## src/rtl/bcd_pkg.sv

```systemverilog
// Shared constants, FSM state type and digit helper for the digit-serial BCD subtractor.
// Optional build macro: BCD_SUB_ADD_EN (adds an add/subtract select latched at start).
package bcd_pkg;

    localparam int DIGIT_W  = 4;
    localparam int BCD_MAX  = 9;
    localparam int BCD_BASE = 10;

    typedef enum logic [1:0] {
        IDLE = 2'd0,
        RUN  = 2'd1,
        DONE = 2'd2
    } state_e;

    function automatic logic is_bcd(input logic [DIGIT_W-1:0] digit);
        return (digit <= DIGIT_W'(BCD_MAX));
    endfunction

endpackage

```

## src/rtl/bcd_sub_serial_if.sv

```systemverilog
// Request/result bundle between a control FSM and the digit-serial BCD subtractor.
// Optional build macro: BCD_SUB_ADD_EN (adds the op select signal).
interface bcd_sub_serial_if #(
    parameter int NDIG = 3
);
    // Handshake: start is sampled only while the block is idle (busy=0, done=0);
    // a start seen while busy or during the done cycle is dropped, never queued.
    // busy is high from the cycle after acceptance until done, and done is a
    // single-cycle pulse during which d, bout and err are valid (they then hold).
    logic                start;
    logic [4*NDIG-1:0]   a;
    logic [4*NDIG-1:0]   b;
    logic                bin;
`ifdef BCD_SUB_ADD_EN
    logic                op;
`endif
    logic [4*NDIG-1:0]   d;
    logic                bout;
    logic                busy;
    logic                done;
    logic                err;

    modport master (
        output start, a, b, bin,
`ifdef BCD_SUB_ADD_EN
        output op,
`endif
        input  d, bout, busy, done, err
    );

    modport slave (
        input  start, a, b, bin,
`ifdef BCD_SUB_ADD_EN
        input  op,
`endif
        output d, bout, busy, done, err
    );

endinterface

```

## src/rtl/bcd_digit_sub.sv

```systemverilog
// Combinational single BCD digit cell: z = x - y - bi with borrow-out (or x + y + bi with
// carry-out when BCD_SUB_ADD_EN is defined and op=1); inv flags a non-BCD input digit.
module bcd_digit_sub
    import bcd_pkg::*;
(
    input  logic [DIGIT_W-1:0] x,
    input  logic [DIGIT_W-1:0] y,
    input  logic               bi,
`ifdef BCD_SUB_ADD_EN
    input  logic               op,
`endif
    output logic [DIGIT_W-1:0] z,
    output logic               bo,
    output logic               inv
);

    logic [DIGIT_W:0] diff;
    logic [DIGIT_W:0] sum;

    // 5-bit two's complement: inputs up to 15 keep the difference within -16..15.
    assign diff = {1'b0, x} - {1'b0, y} - {{DIGIT_W{1'b0}}, bi};
    assign sum  = {1'b0, x} + {1'b0, y} + {{DIGIT_W{1'b0}}, bi};
    assign inv  = !is_bcd(x) || !is_bcd(y);

    always_comb begin
        z  = diff[DIGIT_W-1:0];
        bo = 1'b0;
`ifdef BCD_SUB_ADD_EN
        if (op) begin
            z = sum[DIGIT_W-1:0];
            if (sum > (DIGIT_W+1)'(BCD_MAX)) begin
                z  = DIGIT_W'(sum - (DIGIT_W+1)'(BCD_BASE));
                bo = 1'b1;
            end
        end else
`endif
        if (diff[DIGIT_W]) begin
            z  = diff[DIGIT_W-1:0] + DIGIT_W'(BCD_BASE);
            bo = 1'b1;
        end
    end

endmodule

```

## src/rtl/bcd_sub_serial.sv

```systemverilog
// Digit-serial BCD subtractor: one digit per clock, LSD first, sticky invalid-digit error.
// Optional build macro: BCD_SUB_ADD_EN (op=1 selects BCD addition, bout becomes carry-out).
module bcd_sub_serial
    import bcd_pkg::*;
#(
    parameter int NDIG = 3
) (
    input  logic             clk,
    input  logic             rst_n,
    bcd_sub_serial_if.slave  bus,
    output state_e           state_dbg_o
);

    localparam int W     = DIGIT_W * NDIG;
    localparam int IDX_W = (NDIG > 1) ? $clog2(NDIG) : 1;
    localparam logic [IDX_W-1:0] LAST_IDX = IDX_W'(NDIG - 1);

    state_e           state_q, state_d;
    logic [IDX_W-1:0] idx_q, idx_d;
    logic [W-1:0]     a_q, a_d;
    logic [W-1:0]     b_q, b_d;
    logic [W-1:0]     d_q, d_d;
    logic             borrow_q, borrow_d;
    logic             bout_q, bout_d;
    logic             err_q, err_d;
`ifdef BCD_SUB_ADD_EN
    logic             op_q, op_d;
`endif

    logic [DIGIT_W-1:0] cell_x, cell_y, cell_z;
    logic               cell_bo, cell_inv;

    assign cell_x = a_q[idx_q*DIGIT_W +: DIGIT_W];
    assign cell_y = b_q[idx_q*DIGIT_W +: DIGIT_W];

    bcd_digit_sub u_cell (
        .x   (cell_x),
        .y   (cell_y),
        .bi  (borrow_q),
`ifdef BCD_SUB_ADD_EN
        .op  (op_q),
`endif
        .z   (cell_z),
        .bo  (cell_bo),
        .inv (cell_inv)
    );

    always_ff @(posedge clk or negedge rst_n) begin
        if (!rst_n) begin
            state_q  <= IDLE;
            idx_q    <= '0;
            a_q      <= '0;
            b_q      <= '0;
            d_q      <= '0;
            borrow_q <= 1'b0;
            bout_q   <= 1'b0;
            err_q    <= 1'b0;
`ifdef BCD_SUB_ADD_EN
            op_q     <= 1'b0;
`endif
        end else begin
            state_q  <= state_d;
            idx_q    <= idx_d;
            a_q      <= a_d;
            b_q      <= b_d;
            d_q      <= d_d;
            borrow_q <= borrow_d;
            bout_q   <= bout_d;
            err_q    <= err_d;
`ifdef BCD_SUB_ADD_EN
            op_q     <= op_d;
`endif
        end
    end

    always_comb begin
        state_d  = state_q;
        idx_d    = idx_q;
        a_d      = a_q;
        b_d      = b_q;
        d_d      = d_q;
        borrow_d = borrow_q;
        bout_d   = bout_q;
        err_d    = err_q;
`ifdef BCD_SUB_ADD_EN
        op_d     = op_q;
`endif
        unique case (state_q)
            IDLE: begin
                if (bus.start) begin
                    a_d      = bus.a;
                    b_d      = bus.b;
                    borrow_d = bus.bin;
                    idx_d    = '0;
                    err_d    = 1'b0;
                    bout_d   = 1'b0;
`ifdef BCD_SUB_ADD_EN
                    op_d     = bus.op;
`endif
                    state_d  = RUN;
                end
            end
            RUN: begin
                d_d[idx_q*DIGIT_W +: DIGIT_W] = cell_z;
                borrow_d = cell_bo;
                err_d    = err_q | cell_inv;
                idx_d    = idx_q + IDX_W'(1);
                // Final digit: publish borrow, and blank the result if any digit was invalid.
                if (idx_q == LAST_IDX) begin
                    idx_d   = '0;
                    bout_d  = cell_bo;
                    state_d = DONE;
                    if (err_d) begin
                        d_d    = '0;
                        bout_d = 1'b0;
                    end
                end
            end
            DONE: begin
                state_d = IDLE;
            end
            default: begin
                state_d = IDLE;
            end
        endcase
    end

    assign bus.d       = d_q;
    assign bus.bout    = bout_q;
    assign bus.err     = err_q;
    assign bus.busy    = (state_q == RUN);
    assign bus.done    = (state_q == DONE);
    assign state_dbg_o = state_q;

endmodule

```

## src/flat_wrapper.sv

```systemverilog
// flat-port wrapper written by rule: the top's interface ports become plain ports
module bcd_sub_serial_flat import bcd_pkg::*;
#(
    parameter int NDIG = 3
)
  (clk, rst_n, state_dbg_o, bus_start, bus_a, bus_b, bus_bin, bus_d, bus_bout, bus_busy, bus_done, bus_err);
  bcd_sub_serial_if #(.NDIG(NDIG)) bus_i ();
  input  logic clk;
  input  logic rst_n;
  output state_e state_dbg_o;
  input wire logic [$bits(bus_i.start)-1:0] bus_start;
  input wire logic [$bits(bus_i.a)-1:0] bus_a;
  input wire logic [$bits(bus_i.b)-1:0] bus_b;
  input wire logic [$bits(bus_i.bin)-1:0] bus_bin;
  output wire logic [$bits(bus_i.d)-1:0] bus_d;
  output wire logic [$bits(bus_i.bout)-1:0] bus_bout;
  output wire logic [$bits(bus_i.busy)-1:0] bus_busy;
  output wire logic [$bits(bus_i.done)-1:0] bus_done;
  output wire logic [$bits(bus_i.err)-1:0] bus_err;
  assign bus_i.start = bus_start;
  assign bus_i.a = bus_a;
  assign bus_i.b = bus_b;
  assign bus_i.bin = bus_bin;
  assign bus_d = bus_i.d;
  assign bus_bout = bus_i.bout;
  assign bus_busy = bus_i.busy;
  assign bus_done = bus_i.done;
  assign bus_err = bus_i.err;
  bcd_sub_serial #(.NDIG(NDIG)) u_core (.clk(clk), .rst_n(rst_n), .bus(bus_i), .state_dbg_o(state_dbg_o));
endmodule
```

## config.mk

```make
export PLATFORM = asap7
export DESIGN_NAME = bcd_sub_serial_flat
export DESIGN_NICKNAME = d
export VERILOG_FILES = /design/src/rtl/bcd_pkg.sv /design/src/rtl/bcd_sub_serial_if.sv /design/src/rtl/bcd_digit_sub.sv /design/src/rtl/bcd_sub_serial.sv /design/src/flat_wrapper.sv
export SDC_FILE = /design/constraint.sdc
export NUM_CORES = 1
export LEC_CHECK = 0
export BUFFER_PORTS_ARGS = -buffer_cell BUFx3_ASAP7_75t_R
export CAP_MARGIN = 15
export CORE_MARGIN = 1
export CORE_UTILIZATION = 57
export CORNER = TC
export DETAILED_ROUTE_END_ITERATION = 6
export PLACE_DENSITY = 0.82
export SETUP_SLACK_MARGIN = 50.0
export SLEW_MARGIN = 20
export SYNTH_ARGS = -nofsm -noshare
export SYNTH_HDL_FRONTEND = slang
export SYNTH_HIERARCHICAL = 1
export SYNTH_MINIMUM_KEEP_SIZE = 0
export SYNTH_SLANG_ARGS = --single-unit
```

## constraint.sdc

```tcl
# times in ps, capacitances in fF
create_clock -name clk -period 490 [get_ports clk]
set_input_delay 98 -clock clk [delete_from_list [all_inputs] [get_ports clk]]
set_output_delay 98 -clock clk [all_outputs]
set_load 1 [all_outputs]
```

==> flow_summary_export.csv, run 1 <==
group,metric,value,unit
cts,clk_pin_slew,40,ps
cts,ctsHoldBuffers,0,
floorplan,die-area,96.2,um^2
floorplan,rows,28,
layout,layout-drive-gt1-share,0.333,
synthesis,synthesis.instances,250,
setup_path,path_common_cell,"AO21x1",
min_path,hold_class,"in2reg",
timing,fin_crit,433,ps
detailed_routing,drt_wl_total,611,um
setup_path,cp_slowest_stage_delay,82,ps
floorplan,start_util,0.591,
synthesis,async_flop_share,1.00,
synthesis,synth_area,34.8,um^2
timing,fmax,2.31,GHz
global_routing,overflow,0,
timing,max-slew-margin-rel,0.566,
synthesis,syn_area_per_cell,0.139,um^2
timing,slew_violations,0,
setup_path,cp_data_arrival_time,472,ps
timing,final.period_utilization,0.884,
synthesis,ys.flop_type,"DFFASRHQNx1",
layout,area_delta_synth_final,23.2,%
placed_design,gp_congestion,0.549,
placed_design,io_buffers,45,
setup_path,path_class,"reg2reg",
setup_path,crit_fanout,6,
timing,setup_viol,0,
detailed_routing,num_vias,2456,
global_routing,grt_max_degree,44,
layout,instances_no_fill,398,
setup_path,cp_data_required_time,528,ps
detailed_routing,drc,0,
job,drv_cap,0,
layout,fill_cells,326,
floorplan,core,58.8,um^2
cts,cts_buffers,5,
setup_path,cp_top_family,"compound AO/OA/AOI/OAI gates",
setup_path,crit_path_end_kind,"flop",
cts,ctsHtreeMaxLevel,2,
cts,cts_tree,"done",
layout,final_cell_mix,"57 x BUFx3, 43 x DFFASRHQNx1, 43 x TIEHIx1",
detailed_routing,postRouteAntennaNets,0,
cts,clock_sinks,43,
setup_path,start_kind,"flop",
synthesis,synth_warnings,34,
detailed_routing,detail_route.wl_per_cell,1.54,um
global_routing,grt_pass1_vias,2238,
global_routing,track_usage,0.0814,
setup_path,crit_slowest_cell,"DFFASRHQNx1",
floorplan,die_w,9.81,um
timing,hold_ws,52.6,ps
cts,root_buffer,"BUFx2",
detailed_routing,vias_per_cell,6.17,
timing,fin_setup_tns,0,ps
placed_design,dp_hpwl,474,um
cts,clkLatencyLatePin,56,ps
timing,worstMarginPinSlew,139,ps
synthesis,ys_ff_latch,43,
setup_path,cp_num_buf_inv,2,
layout,final_nets,371,
synthesis,yosysUniqueCellTypes,33,
cts,cts_resized,0,
floorplan,io_pins,46,
cts,cts_buffer_depth,2,
timing,rsz0062_at_grt,"true",
setup_path,worstPathCellList,"INVx2 -> NAND2x1 -> AO32x1 -> FAx1 -> FAx1 -> BUFx3 -> AND3x1 -> AO21x1 -> AO21x1 -> OA22x2 -> AO21x1 -> OA21x2",
global_routing,grt_first_pass_wirelength,1030,um
synthesis,ys_seq_area_frac,0.469,
placed_design,dp_cells,385,
detailed_routing,first_iter_violations,63,
timing,hold_viol_final,0,
outcome,status,"completed",
detailed_routing,drt_pass1_iterations,4,
timing,clock_skew,6.64,ps
layout,final_common_cell,"BUFx3",
layout,diodes,0,
floorplan,die_h,9.81,um
## timing repair
| action | in CTS | in global routing |
|---|---|---|
| setup buffers | 4 | 1 |
| pin swaps | 1 | 5 |
| setup endpoints to repair | 7 | 4 |
## logic make-up (layout without fill, tap and decap cells)
| kind of cell | after synthesis | count (layout) | synth area share |
|---|---|---|---|
| AND/OR/NAND/NOR | 72 | 72 | 0.191 |
| AO/OA/AOI/OAI | 75 | 75 | 0.218 |
| buffers and inverters | 52 | 102 | 0.0881 |
| flip-flops | 43 | 43 | 0.469 |
| adder cells (fa/ha/maj) | 5 | 5 | 0.0231 |
| XOR/XNOR | 2 | 2 | 0.0101 |
| other | 1 | 43 | 0.00126 |
## synth_stat cells, types with 3 or more instances
master,n,share of area
AO21x1,39,0.098
NOR2x1,20,0.050
AOI21x1,3,0.010
OR3x1,3,0.0076
OA21x2,11,0.032
AO32x1,7,0.023
AND3x1,5,0.013
DFFASRHQNx1,43,0.47
OR4x2,4,0.013
OAI21x1,4,0.013
AND2x2,12,0.030
MAJx2,3,0.011
BUFx3,4,0.010
NAND2x1,21,0.053
INVx1,33,0.042
BUFx2,9,0.019
OA211x2,8,0.027
## per-layer routing
| layer | up-vias | track usage | wire (um) |
|---|---|---|---|
| M5 | 0 | 0.0262 | 21 |
| M2 | 1307 | 0.181 | 219 |
| M7 | - | 0 | 0 |
| M3 | 169 | 0.161 | 299 |
| M4 | 24 | 0.0306 | 71 |
| M6 | 0 | 0 | 0 |
| M1 | 956 | - | - |
## layout make-up
class                   count  area (um^2)  share of cell area
tie cells                  43         1.88              0.0439
well taps                  56         1.63              0.0381
multi-input cells         154         15.4               0.360
repair buffers             57         4.99               0.116
inverters                  37         1.79              0.0419
flip-flops and latches     43         16.3               0.381
clock buffers               7        0.744              0.0174
clock inverters             1       0.0729             0.00170
## metrics by stage
step                      setup slack, ps   util  cell area, um^2
after floorplan                      42.8      -             36.8
after global placement               31.8  0.707             41.6
after detailed placement             19.6  0.707             41.6
after CTS                            55.7  0.727             42.7
after global routing                 42.4  0.728             42.8
final                                56.6  0.728             42.8
## final timing paths
kind,start,to,slack [ps],depth (start not counted)
max,u_core/idx_q[0],u_core/bus.d[11],57,12
min,bus_b[2],u_core/b_q[2],53,2
max reg2reg,u_core/idx_q[0],u_core/bus.d[11],57,12
min reg2reg,u_core/borrow_q,u_core/borrow_q,57,1
max in group asynchronous,rst_n,u_core/a_q[7],397,1
min in group asynchronous,rst_n,u_core/b_q[8],53,1
## registers in the layout, indices dropped and copies added (netlist names)
| signal | cells |
|---|---|
| u_core/a_q | 12 |
| u_core/bus.bout | 1 |
| u_core/idx_q | 2 |
| u_core/borrow_q | 1 |
| u_core/b_q | 12 |
| u_core/bus.d | 12 |
| u_core/state_dbg_o | 2 |
| u_core/bus.err | 1 |
## worst reg2reg max path: stages (launching register included)
cell	delay, ps
DFFASRHQNx1	82
INVx2	28
NAND2x1	11
AO32x1	38
FAx1	36
FAx1	62
BUFx3	32
AND3x1	28
AO21x1	18
AO21x1	18
OA22x2	25
AO21x1	19
OA21x2	21
Power of run 1 is not shown: default switching activity piles up to over one toggle a cycle in this logic, so the estimate is an artifact.
==> run 2: changes to the inputs <==
- BUFFER_PORTS_ARGS: -buffer_cell BUFx3_ASAP7_75t_R -> -buffer_cell BUFx2_ASAP7_75t_R
==> flow_summary_export.csv, run 2 (same netlist as run 1, synthesis figures left out) <==
group,metric,value,unit
outcome,status,"completed",
floorplan,die-area,96.2,um^2
detailed_routing,wl_m3,296,um
job,drv_cap,0,
detailed_routing,drc,0,
timing,hold_viol_final,0,
setup_path,worstPathCellList,"BUFx3 -> NAND2x1 -> AO32x1 -> INVx1 -> FAx1 -> FAx1 -> BUFx3 -> AND3x1 -> AO21x1 -> AO21x1 -> OA22x2 -> AO21x1 -> OA21x2",
placed_design,place_area,40.9,um^2
layout,final_cell_mix,"50 x BUFx2, 43 x DFFASRHQNx1, 43 x TIEHIx1",
layout,fin_area,42.1,um^2
floorplan,rows,28,
placed_design,dp_cells,385,
floorplan,die_h,9.81,um
detailed_routing,drt_wl_total,606,um
detailed_routing,first_iter_violations,52,
global_routing,use_m4,0.0318,
detailed_routing,detail_route.wl_per_cell,1.53,um
layout,area_delta_synth_final,21.1,%
min_path,hold_class,"in2reg",
detailed_routing,wirelength_m2,216,um
setup_path,cp_slowest_stage_delay,81,ps
setup_path,cp_top_family,"compound AO/OA/AOI/OAI gates",
layout,diodes,0,
global_routing,globalRoutem2Util,0.181,
cts,cts_tree,"done",
layout,layout-drive-gt1-share,0.331,
layout,final_common_cell,"BUFx2",
setup_path,crit_slowest_cell,"DFFASRHQNx1",
setup_path,ff2ff_setup_slack,55,ps
min_path,whs_path_depth,2,
timing,worstMarginPinSlew,188,ps
floorplan,core,58.8,um^2
floorplan,die_w,9.81,um
cts,cts_buffers,5,
cts,clock_sinks,43,
placed_design,dp_slack,22.0,ps
layout,final_nets,370,
cts,ctsHtreeMaxLevel,2,
timing,postLayoutSetupSlackWorst,54.7,ps
setup_path,path_class,"reg2reg",
setup_path,path_common_cell,"AO21x1",
detailed_routing,num_vias,2497,
timing,setup_viol,0,
global_routing,grt_max_degree,44,
min_path,hold_end,"u_core/b_q[1]",
detailed_routing,drt_pass1_iterations,2,
timing,final.period_utilization,0.888,
setup_path,worstRegToRegCells,13,
setup_path,crit_path_end_kind,"flop",
min_path,min-delay-start,"bus_b[1]",
global_routing,top_usage_layer,"M2",
layout,instances_no_fill,397,
detailed_routing,vias_per_cell,6.29,
placed_design,gp_congestion,0.553,
cts,ctsHoldBuffers,0,
cts,clk_pin_slew,40,ps
timing,clock_skew,6.03,ps
timing,slew_violations,0,
setup_path,r2r-start,"u_core/idx_q[0]",
cts,root_buffer,"BUFx2",
global_routing,overflow,0,
setup_path,cp_data_required_time,529,ps
placed_design,io_buffers,45,
detailed_routing,postRouteAntennaNets,0,
floorplan,start_util,0.591,
timing,fmax,2.30,GHz
setup_path,r2r_end,"u_core/bus.d[11]",
setup_path,cp_num_buf_inv,3,
timing,fin_setup_tns,0,ps
detailed_routing,dr_wl_m4,72,um
setup_path,start_kind,"flop",
floorplan,io_pins,46,
setup_path,crit_fanout,5,
setup_path,cp_data_arrival_time,475,ps
global_routing,grt_util_m3,0.163,
global_routing,grt_pass1_vias,2316,
cts,clkLatencyLatePin,55,ps
global_routing,grt_first_pass_wirelength,1030,um
global_routing,track_usage,0.0816,
timing,rsz0062_at_grt,"true",
timing,max-slew-margin-rel,0.412,
cts,cts_buffer_depth,2,
timing,fin_crit,435,ps
placed_design,dp_hpwl,473,um
run 2: cell count changes in the layout (fill, tap and decap cells not counted), sizes merged:
cell	before	now
BUF	64	63
run 2: layer usage:
layer  part of all wire  vias to the layer above
M6                    0                        0
M4                 0.12                       22
M3                 0.49                      187
M7                    0                        -
M2                 0.36                     1336
M5                0.031                        0
M1                    -                      952
run 2: area by class of cell:
cell class / count / area (um^2)
repair buffers: 56 / 4.27
clock buffers: 7 / 0.744
multi-input cells: 154 / 15.4
inverters: 37 / 1.79
fillers: 303 / 16.7
well taps: 56 / 1.63
clock inverters: 1 / 0.0729
tie cells: 43 / 1.88
flip-flops and latches: 43 / 16.3
run 2: worst max-delay path by stage:
stage / cells after the start / end / slack (ps) / startpoint
after global placement: 12 / u_core/bus.d[10] / 31 / u_core/idx_q[0]
final: 13 / u_core/bus.d[11] / 55 / u_core/idx_q[0]
after global routing: 13 / u_core/bus.d[11] / 42 / u_core/idx_q[0]
after CTS: 13 / u_core/bus.d[11] / 56 / u_core/idx_q[0]
after floorplan: 13 / u_core/bus.d[11] / 43 / u_core/idx_q[0]
after detailed placement: 12 / u_core/bus.d[10] / 22 / u_core/idx_q[0]
run 2: through the flow:
step	utilization	hold slack (ps)
floorplan	-	55.0
global placement	0.696	57.0
detailed placement	0.696	58.8
CTS	0.714	53.9
global route	0.716	50.8
finish	0.716	54.8
run 2: repair_timing:
action,in CTS,in global routing
pin swaps,1,4
hold endpoints to repair,0,0
gates resized for setup,0,1
setup endpoints to repair,6,2
setup buffers,3,1
gates cloned,0,0
Power of run 2 is left out for the same reason.
==> run 3: changes to the inputs <==
- RECOVER_POWER: not set -> 50
==> flow_summary_export.csv, run 3 (same netlist as run 1, synthesis figures left out) <==
group,metric,value,unit
setup_path,setup.worst_path.end,"u_core/bus.d[11]",
detailed_routing,postRouteAntennaNets,0,
cts,root_buffer,"BUFx2",
setup_path,cp_data_required_time,529,ps
timing,clock_skew,6.03,ps
setup_path,start_kind,"flop",
layout,layout-drive-gt1-share,0.323,
floorplan,die-area,96.2,um^2
layout,area_delta_synth_final,21.0,%
setup_path,crit_fanout,5,
global_routing,grt_pass1_vias,2316,
setup_path,path_class,"reg2reg",
setup_path,r2r-start,"u_core/idx_q[0]",
global_routing,grt_max_degree,44,
detailed_routing,drt_pass1_iterations,4,
layout,postLayoutCoreUtil,0.716,
global_routing,grt_first_pass_wirelength,1030,um
timing,hold_ws,54.7,ps
layout,final_common_cell,"BUFx2",
detailed_routing,vias_per_cell,6.23,
timing,worstMarginPinSlew,185,ps
timing,setup_viol,0,
floorplan,die_w,9.81,um
layout,final_nets,370,
detailed_routing,num_vias,2473,
timing,fmax,2.29,GHz
cts,cts_buffer_depth,2,
cts,cts_buffers,5,
setup_path,critPathLaunch,"u_core/idx_q[0]",
job,drv_cap,0,
setup_path,worstRegToRegCells,13,
layout,final_cell_mix,"50 x BUFx2, 43 x DFFASRHQNx1, 43 x TIEHIx1",
timing,hold_viol_final,0,
timing,fin_setup_tns,0,ps
cts,clock_sinks,43,
layout,diodes,0,
timing,fin_crit,436,ps
setup_path,r2r_end,"u_core/bus.d[11]",
detailed_routing,drc,0,
global_routing,overflow,0,
setup_path,ff2ff_setup_slack,54,ps
outcome,status,"completed",
detailed_routing,drt_wl_total,607,um
timing,max-slew-margin-rel,0.421,
floorplan,start_util,0.591,
cts,cts_tree,"done",
detailed_routing,detail_route.wl_per_cell,1.53,um
floorplan,core,58.8,um^2
setup_path,crit_path_end_kind,"flop",
floorplan,io_pins,46,
global_routing,track_usage,0.0816,
placed_design,gp_congestion,0.553,
placed_design,dp_hpwl,473,um
timing,rsz0062_at_grt,"true",
floorplan,die_h,9.81,um
placed_design,io_buffers,45,
cts,ctsHtreeMaxLevel,2,
timing,final.period_utilization,0.891,
floorplan,rows,28,
min_path,hold_class,"in2reg",
timing,slew_violations,0,
cts,clkLatencyLatePin,55,ps
cts,clk_pin_slew,40,ps
detailed_routing,first_iter_violations,52,
setup_path,cp_data_arrival_time,475,ps
## run 3: changes by cell type in the layout (fill, tap and decap cells not counted)
cell   previous run  this run
OR4x1             0         3
OR4x2             4         1
## run 3: metrics by stage
stage | setup slack (ps) | cell area [um^2] | std cells
final | 53.6 | 42.1 | 397
after global routing | 41.5 | 42.1 | 397
after CTS | 55.9 | 42.0 | 396
after detailed placement | 22.0 | 40.9 | 385
after global placement | 31.2 | 40.9 | 385
after floorplan | 42.8 | 36.8 | 292
## run 3: timing repair
item / 4_1_cts / 5_1_grt
setup endpoints to repair: 6 / 2
setup buffers: 3 / 1
gates resized for setup: 0 / 1
hold buffers: 0 / 0
pin swaps: 1 / 4
## run 3: how the worst min path moves through the flow
stage	to	depth (start not counted)	start	slack [ps]
2_1_floorplan	u_core/borrow_q	1	u_core/borrow_q	55
3_3_place_gp	u_core/borrow_q	1	u_core/borrow_q	57
3_5_place_dp	u_core/borrow_q	1	u_core/borrow_q	59
4_1_cts	u_core/a_q[3]	2	bus_a[3]	54
5_1_grt	u_core/b_q[1]	2	bus_b[1]	51
6_report	u_core/b_q[1]	2	bus_b[1]	55
## run 3: layout make-up
cell class / instances / area, um^2
Inverter: 37 / 1.79
Clock buffer: 7 / 0.744
Sequential cell: 43 / 16.3
Fill cell: 302 / 16.7
Tap cell: 56 / 1.63
Timing Repair Buffer: 56 / 4.27
Clock inverter: 1 / 0.0729
Tie cell: 43 / 1.88
Multi-Input combinational cell: 154 / 15.4
## run 3: per-layer routing
| layer | up-vias | global-route usage | routed length (um) |
|---|---|---|---|
| M7 | - | 0 | 0 |
| M3 | 175 | 0.163 | 298 |
| M4 | 22 | 0.0318 | 72 |
| M1 | 952 | - | - |
| M2 | 1324 | 0.181 | 215 |
| M5 | 0 | 0.0240 | 19 |
| M6 | 0 | 0 | 0 |
## run 3: worst max-delay path: stages, from the launching register on
cell	delay [ps]
DFFASRHQNx1	81
BUFx3	33
NAND2x1	11
AO32x1	25
INVx1	12
FAx1	32
FAx1	63
BUFx3	32
AND3x1	29
AO21x1	18
AO21x1	18
OA22x2	25
AO21x1	19
OA21x2	22
Power of run 3 is left out for the same reason.
